<file path="src/rtl/hilo_pkg.sv">
// rtl/hilo_pkg.sv - shared state encoding and defaults for the HI/LO divide sequencer
package hilo_pkg;

   localparam int DEFAULT_WIDTH   = 32;
   localparam int DEFAULT_TIMEOUT = 64;

   typedef enum logic [2:0] {
      IDLE,
      ISSUE,
      WAIT,
      COMMIT,
      ZERO,
      TOUT
   } state_t;

endpackage

</file>
<file path="src/rtl/hilo_ctrl.sv">
// rtl/hilo_ctrl.sv - divide sequencer owning architectural HI/LO
// Latches operands, pulses the divider start, waits for completion with a timeout, commits HI/LO.
module hilo_ctrl
   import hilo_pkg::*;
#(
   parameter int WIDTH   = DEFAULT_WIDTH,
   parameter int TIMEOUT = DEFAULT_TIMEOUT
) (
   input  logic             clk,
   input  logic             reset,
   input  logic             op_start,
   input  logic [WIDTH-1:0] a_in,
   input  logic [WIDTH-1:0] b_in,
   output logic             div_start,
   output logic [WIDTH-1:0] div_a,
   output logic [WIDTH-1:0] div_b,
   input  logic [WIDTH-1:0] div_hi,
   input  logic [WIDTH-1:0] div_lo,
   input  logic             div_zero,
   input  logic             div_fim,
   input  logic             mt_hi,
   input  logic             mt_lo,
   input  logic [WIDTH-1:0] mt_data,
   output logic [WIDTH-1:0] hi_out,
   output logic [WIDTH-1:0] lo_out,
   output logic             busy,
   output logic             done,
   output logic             div0_exc,
   output logic             timeout_err
);

   localparam int CW = $clog2(TIMEOUT + 1);
   localparam logic [CW-1:0] CNT_LAST = CW'(TIMEOUT - 1);

   state_t           state_q, state_d;
   logic [CW-1:0]    cnt_q, cnt_d;
   logic [WIDTH-1:0] hi_q, hi_d, lo_q, lo_d;
   logic [WIDTH-1:0] a_q, a_d, b_q, b_d;
   logic             div_start_q, div_start_d;
   logic             done_q, done_d;
   logic             div0_exc_q, div0_exc_d;
   logic             timeout_err_q, timeout_err_d;

   always_ff @(posedge clk or negedge reset) begin
      if (!reset) begin
         state_q       <= IDLE;
         cnt_q         <= '0;
         hi_q          <= '0;
         lo_q          <= '0;
         a_q           <= '0;
         b_q           <= '0;
         div_start_q   <= 1'b0;
         done_q        <= 1'b0;
         div0_exc_q    <= 1'b0;
         timeout_err_q <= 1'b0;
      end else begin
         state_q       <= state_d;
         cnt_q         <= cnt_d;
         hi_q          <= hi_d;
         lo_q          <= lo_d;
         a_q           <= a_d;
         b_q           <= b_d;
         div_start_q   <= div_start_d;
         done_q        <= done_d;
         div0_exc_q    <= div0_exc_d;
         timeout_err_q <= timeout_err_d;
      end
   end

   // Pulse outputs are registered, so each is raised on the edge that enters its state.
   always_comb begin
      state_d       = state_q;
      cnt_d         = cnt_q;
      hi_d          = hi_q;
      lo_d          = lo_q;
      a_d           = a_q;
      b_d           = b_q;
      div_start_d   = 1'b0;
      done_d        = 1'b0;
      div0_exc_d    = 1'b0;
      timeout_err_d = 1'b0;

      case (state_q)
         IDLE: begin
            if (mt_hi) hi_d = mt_data;
            if (mt_lo) lo_d = mt_data;
            if (op_start) begin
               a_d = a_in;
               b_d = b_in;
               if (b_in == '0) begin
                  state_d    = ZERO;
                  div0_exc_d = 1'b1;
               end else begin
                  state_d     = ISSUE;
                  div_start_d = 1'b1;
               end
            end
         end
         ISSUE: begin
            cnt_d   = '0;
            state_d = WAIT;
         end
         WAIT: begin
            // A completion in the final counted cycle still wins over the timeout.
            if (div_fim) begin
               if (div_zero) begin
                  state_d    = ZERO;
                  div0_exc_d = 1'b1;
               end else begin
                  hi_d    = div_hi;
                  lo_d    = div_lo;
                  state_d = COMMIT;
                  done_d  = 1'b1;
               end
            end else if (cnt_q == CNT_LAST) begin
               state_d       = TOUT;
               timeout_err_d = 1'b1;
            end else begin
               cnt_d = cnt_q + CW'(1);
            end
         end
         COMMIT, ZERO, TOUT: state_d = IDLE;
         default: state_d = IDLE;
      endcase
   end

   assign div_start   = div_start_q;
   assign div_a       = a_q;
   assign div_b       = b_q;
   assign hi_out      = hi_q;
   assign lo_out      = lo_q;
   assign busy        = (state_q != IDLE);
   assign done        = done_q;
   assign div0_exc    = div0_exc_q;
   assign timeout_err = timeout_err_q;

endmodule

</file>
<file path="config.mk">
export PLATFORM = asap7
export DESIGN_NAME = hilo_ctrl
export DESIGN_NICKNAME = d
export VERILOG_FILES = /design/src/rtl/hilo_pkg.sv /design/src/rtl/hilo_ctrl.sv
export SDC_FILE = /design/constraint.sdc
export NUM_CORES = 1
export LEC_CHECK = 0
export BUFFER_PORTS_ARGS = -buffer_cell BUFx2_ASAP7_75t_R
export CORE_ASPECT_RATIO = 0.75
export CORE_MARGIN = 1
export CORE_UTILIZATION = 40
export CORNER = WC
export DETAILED_ROUTE_END_ITERATION = 12
export PLACE_DENSITY = 0.67
export SETUP_SLACK_MARGIN = 40.0
export SLEW_MARGIN = 20
export SYNTH_ARGS = -nofsm -noshare
export SYNTH_HDL_FRONTEND = slang
export SYNTH_SLANG_ARGS = --single-unit
export TNS_END_PERCENT = 50
</file>
<file path="constraint.sdc">
# times in ps, capacitances in fF
create_clock -name clk -period 817 [get_ports clk]
set_clock_uncertainty 20 [all_clocks]
set_input_delay 40.85 -clock clk [delete_from_list [all_inputs] [get_ports clk]]
set_output_delay 40.85 -clock clk [all_outputs]
set_load 2 [all_outputs]
</file>
Yosys cells after proc, flatten, opt, wreduce, memory -nomap -nowiden
Cells that the tools add are included.
{"block": "totals", "register_bits": 142, "elab_cells": 63, "inputBits": 167}
{"block": "classes", "reduce_logical": 10, "add_sub_neg": 1, "n_eq_ne": 11, "muxes": 31}
{"cell": "32-bit 2-to-1 mux", "count": 6}
{"cell": "32-bit case mux with 2 select lines", "count": 2}
{"cell": "32-bit zero test", "count": 1}
{"cell": "3-bit 2-to-1 mux", "count": 5}
{"cell": "7-bit 2-to-1 mux", "count": 2}
{"cell": "2-bit inequality test (second input constant)", "count": 7}
{"cell": "7-bit case mux with 2 select lines", "count": 1}
{"cell": "1-bit 2-to-1 mux", "count": 13}
{"cell": "3-bit case mux with 3 select lines", "count": 1}
{"cell": "4-bit AND reduction", "count": 2}
{"cell": "7-bit by 1-bit adder with 7-bit output (second input constant)", "count": 1}
{"cell": "7-bit by 6-bit equality test with 1-bit output (second input constant)", "count": 1}
{"cell": "2-bit AND reduction", "count": 2}
{"cell": "2-bit nonzero test", "count": 2}
{"cell": "3-bit by 1-bit equality test with 1-bit output (second input constant)", "count": 1}
{"cell": "3-bit by 2-bit equality test with 1-bit output (second input constant)", "count": 1}
{"cell": "3-bit zero test", "count": 1}
{"cell": "3-bit inequality test (second input constant)", "count": 1}
{"cell": "3-bit AND reduction", "count": 1}
{"cell": "3-bit nonzero test", "count": 1}
{"cell": "1-bit case mux with 2 select lines", "count": 1}

Depth between registers and ports, before layout
{"block": "depth", "depth_word": 4, "depth_mapped": 6, "ltp_nobuf": 5}

Worst setup path after synthesis
No wires, ideal clock.
{"block": "synth_timing", "path_kind": "reg-to-reg", "from": "register state_q[0]", "to": "register hi_q[10] (netlist: hi_out[10])", "arrival_ps": 381.1, "path_buffers": 2, "stages_incl_launch_ff": 7, "slack_ps": 381.8, "path_cell_list": "DFFASRHQNx1 > NAND2x2 > OR4x1 > BUFx6f > NAND2x2 > BUFx6f > OA21x2"}
{"block": "synth_via", "elab_chain_len": 3, "elab_cells_between_ends": 8, "cone_classes": "4 x eq/ne; 1 x mux; 3 x reduce/logical"}
{"element": "start, declared", "line": "hilo_ctrl.sv:35", "rtl": "state_t state_q, state_d;"}
{"element": "start signal, assigned", "line": "hilo_ctrl.sv:57", "rtl": "state_q <= state_d;"}
{"element": "3-bit by 2-bit equality test with 1-bit output or 3-bit zero test (tied branches)", "line": "hilo_ctrl.sv:83", "rtl": "case (state_q)"}
{"element": "2-bit inequality test (no source line) or 2-bit nonzero test (tied branches)"}
{"element": "4-bit AND reduction (no source line)"}
{"element": "end signal, assigned", "line": "hilo_ctrl.sv:59", "rtl": "hi_q <= hi_d;"}
{"element": "end, declared", "line": "hilo_ctrl.sv:37", "rtl": "logic [WIDTH-1:0] hi_q, hi_d, lo_q, lo_d;"}
Several ways; a longest one is shown, not always the timed one.
A chain may end at the register's enable or synchronous reset.

Worst setup path after layout
{"block": "layout_timing", "from": "register state_q[0]", "to": "register hi_q[23] (netlist: hi_out[23])"}
The elaborated chain is that of the path after synthesis.

==> metrics <==
post-synthesis compound-gate area fraction=26.6%; post-synthesis xor/xnor area fraction=0%; GR Layer Usage M2=between 20% and 30%; row count=51; CP bufs+invs=3; Boundary Pins=300; maximum clock rate=1600 MHz; Synth Flop Type=DFFASRHQNx1; drt first pass iters=6; Mapped Cells=697; synth-to-layout area growth=62.8%; RD Place Congestion=~0.57; FF-to-FF setup slack=~190 ps; total gr overflow=0; share of layout cells above drive strength 1=56.9%; DR WL/cell=between 1.5 and 2 um; RSZ-0062 raised after global routing=false; Slew Limit Fails=0; largest net degree at the start of global routing=85; Vias=roughly 11k; simple-gate area share of the yosys netlist=9.92%; Tot GR Track Use=~12%; relative slew slack=a little over a quarter; asr flop ratio synth=100%; DP HPWL=a little over 2 mm; Area contributors post-synth=DFFASRHQNx1, OA21x2, AO221x1, INVx1, AND3x1; final instance area=167 um^2; Synth Cell Area=just over 100 um^2; largest family of logic cells by synthesized area=compound AO/OA/AOI/OAI gates; area post-placement=130 um^2; most area-hungry cell type in the Yosys netlist=DFFASRHQNx1; I/O Buffers=299; cell mode on critical path=BUFx2; nets=between 1.5k and 2k; TritonCTS clock tree=built; CP cell instances=AND2x2 > AND2x2 > BUFx2 > AO221x1 > BUFx2 > OA21x2 > BUFx2; DIE AREA=~320 um^2; diode count=0; slowest stage delay, CP=126 ps; CP Data Required Time=roughly 890 ps; busiest grt layer=M2; Peak VDD IR=between 2 and 2.5 mV; setup TNS=0 ps; area share of the largest cell type after synthesis=approximately 53%; startpoint class of the critical path=flip-flop; Yosys reg bits=~140; postcts setup bufs=0; CP max-delay cell=DFFASRHQNx1; H-tree levels=4; CP Depth=7; GR Layer Usage M4=under 10%; period utilisation layout=76.7%; sequential element share of the synthesized area=between 50% and 60%; Critical R2R Launch=state_q[0]; core area=between 200 and 300 um^2; Worst Reg2Reg Path Length in Cells=7; Hold Violations, Final=0; clk buf depth=2; crit-path leading delay family=buffers and inverters; first-pass GRT wire length=4.78 mm; YS warnings=1; status=completed; pwr/cell area=between 6000 and 7000 nW/um^2; Worst Path Max Fanout=43; Initial Utilization=~40%; Avg Inst Size Synth=approximately 0.15 um^2; post-synthesis adder-cell area fraction=0%; clk sinks=142; Least-Margin Pin Slew=approximately 230 ps; final setup vio count=0; CTS clk-pin slew, worst paths=~25 ps; final wirelength=3.28 mm; Worst EP arrival=~700 ps; DRC violations left=0; post-route ant nets=0; M3 Use GR=about a quarter; clock root buffer=BUFx4; HP Class=in -> reg; worst setup path endpoint=hi_out[23]; library cells used by synthesis=26; crit end category=flip-flop; most frequent cell after synthesis=INVx1; Filler Cells Inserted=between 1k and 1.5k; vias per cell=~6.4; CTS buffer count=17; minimum clock period=approximately 630 ps; terminus of the critical flop-to-flop path=hi_out[23]; die width=approximately 20 um; Clk Latency, worst-skew pair=between 100 and 150 ps; dpl ws=257 ps; Worst Setup Slack, final=around 190 ps; Pleak=approximately 1700 nW; max cap viols=0; Die H=~16 um; top cells by count, synth=INVx1, DFFASRHQNx1, OA21x2, AO221x1, AND3x1; Crit Path Class=reg -> reg; vias in the first global route=9376; CP Launch Point=state_q[0]; Iteration-0 DRC Markers=around 380
==> metrics by stage <==
stage,hold slack (ps),power (mW),util [%],cells
after floorplan,-7.40,0.639,-,838
after global placement,60.6,0.758,51.2,1195
after detailed placement,61.7,0.761,51.2,1195
after CTS,-46.0,0.948,60.2,1472
after global routing,-1.47,1.05,65.7,1661
final,3.71,1.01,65.7,1661
==> power by group <==
| group | total (mW) | internal [mW] | switching, mW |
|---|---|---|---|
| Sequential | 0.298 | 0.272 | 0.0253 |
| Clock | 0.149 | 0.0806 | 0.0678 |
| Combinational | 0.567 | 0.289 | 0.277 |
==> worst min path at each step <==
stage | from | endpoint | cells past startpoint
after CTS | div_lo[7] | lo_out[7] | 3
after global placement | reset | div_a[5] | 1
after global routing | mt_data[15] | lo_out[15] | 5
final | mt_data[8] | lo_out[8] | 5
after detailed placement | reset | div_a[5] | 1
after floorplan | reset | cnt_q[0] | 0
==> placed cells by master, fill, tap and decap left out, types with 3 or more instances in the layout <==
cell,instances
BUFx2,737
INVx1,148
DFFASRHQNx1,142
TIEHIx1,142
OA21x2,100
AO221x1,69
AND3x1,68
AO21x1,65
BUFx10,17
OR4x1,10
NOR2x1,7
AND2x2,5
AND4x1,5
NAND2x1,4
OR5x1,4
INVx4,4
NAND2x2,3
INVx6,3
BUFx6f,3
==> state kept, by name, indices dropped and copies added, names as in the netlist <==
signal       flops
cnt_q            7
div0_exc         1
div_a           32
div_b           32
div_start        1
done             1
hi_out          32
lo_out          32
state_q          3
timeout_err      1
==> tightest hold or removal path, cell delays in order <==
cell and delay [ps]:
BUFx2 23, OA21x2 24, AO221x1 32, BUFx2 28, OA21x2 23
==> final cells by class <==
type | instances | area, um^2 | area share (%)
clock buffers | 19 | 3.75 | 2.25
tie cells | 142 | 6.21 | 3.73
clock inverters | 11 | 1.05 | 0.630
flip-flops and latches | 142 | 53.8 | 32.3
repair buffers | 745 | 54.9 | 32.9
inverters | 149 | 6.53 | 3.92
well taps | 102 | 2.97 | 1.78
multi-input cells | 351 | 37.4 | 22.4
==> cells by family after synthesis <==
logic type	after synthesis
AND/OR/NAND/NOR	109
AO/OA/AOI/OAI	242
other	1
buffers and inverters	203
flip-flops	142
==> routing by layer <==
layer  wire length, um  vias to the layer above
M2                 977                     5542
M5                 212                        0
M7                   0                        -
M6                   0                        0
M3                1650                      953
M1                   -                     3957
M4                 438                      246
==> repair_timing <==
action,CTS,global route
hold endpoints to repair,217,52
hold buffers,247,187
endpoints found under the setup margin,0,0
Note: power is estimated with default switching activity, not from simulation.
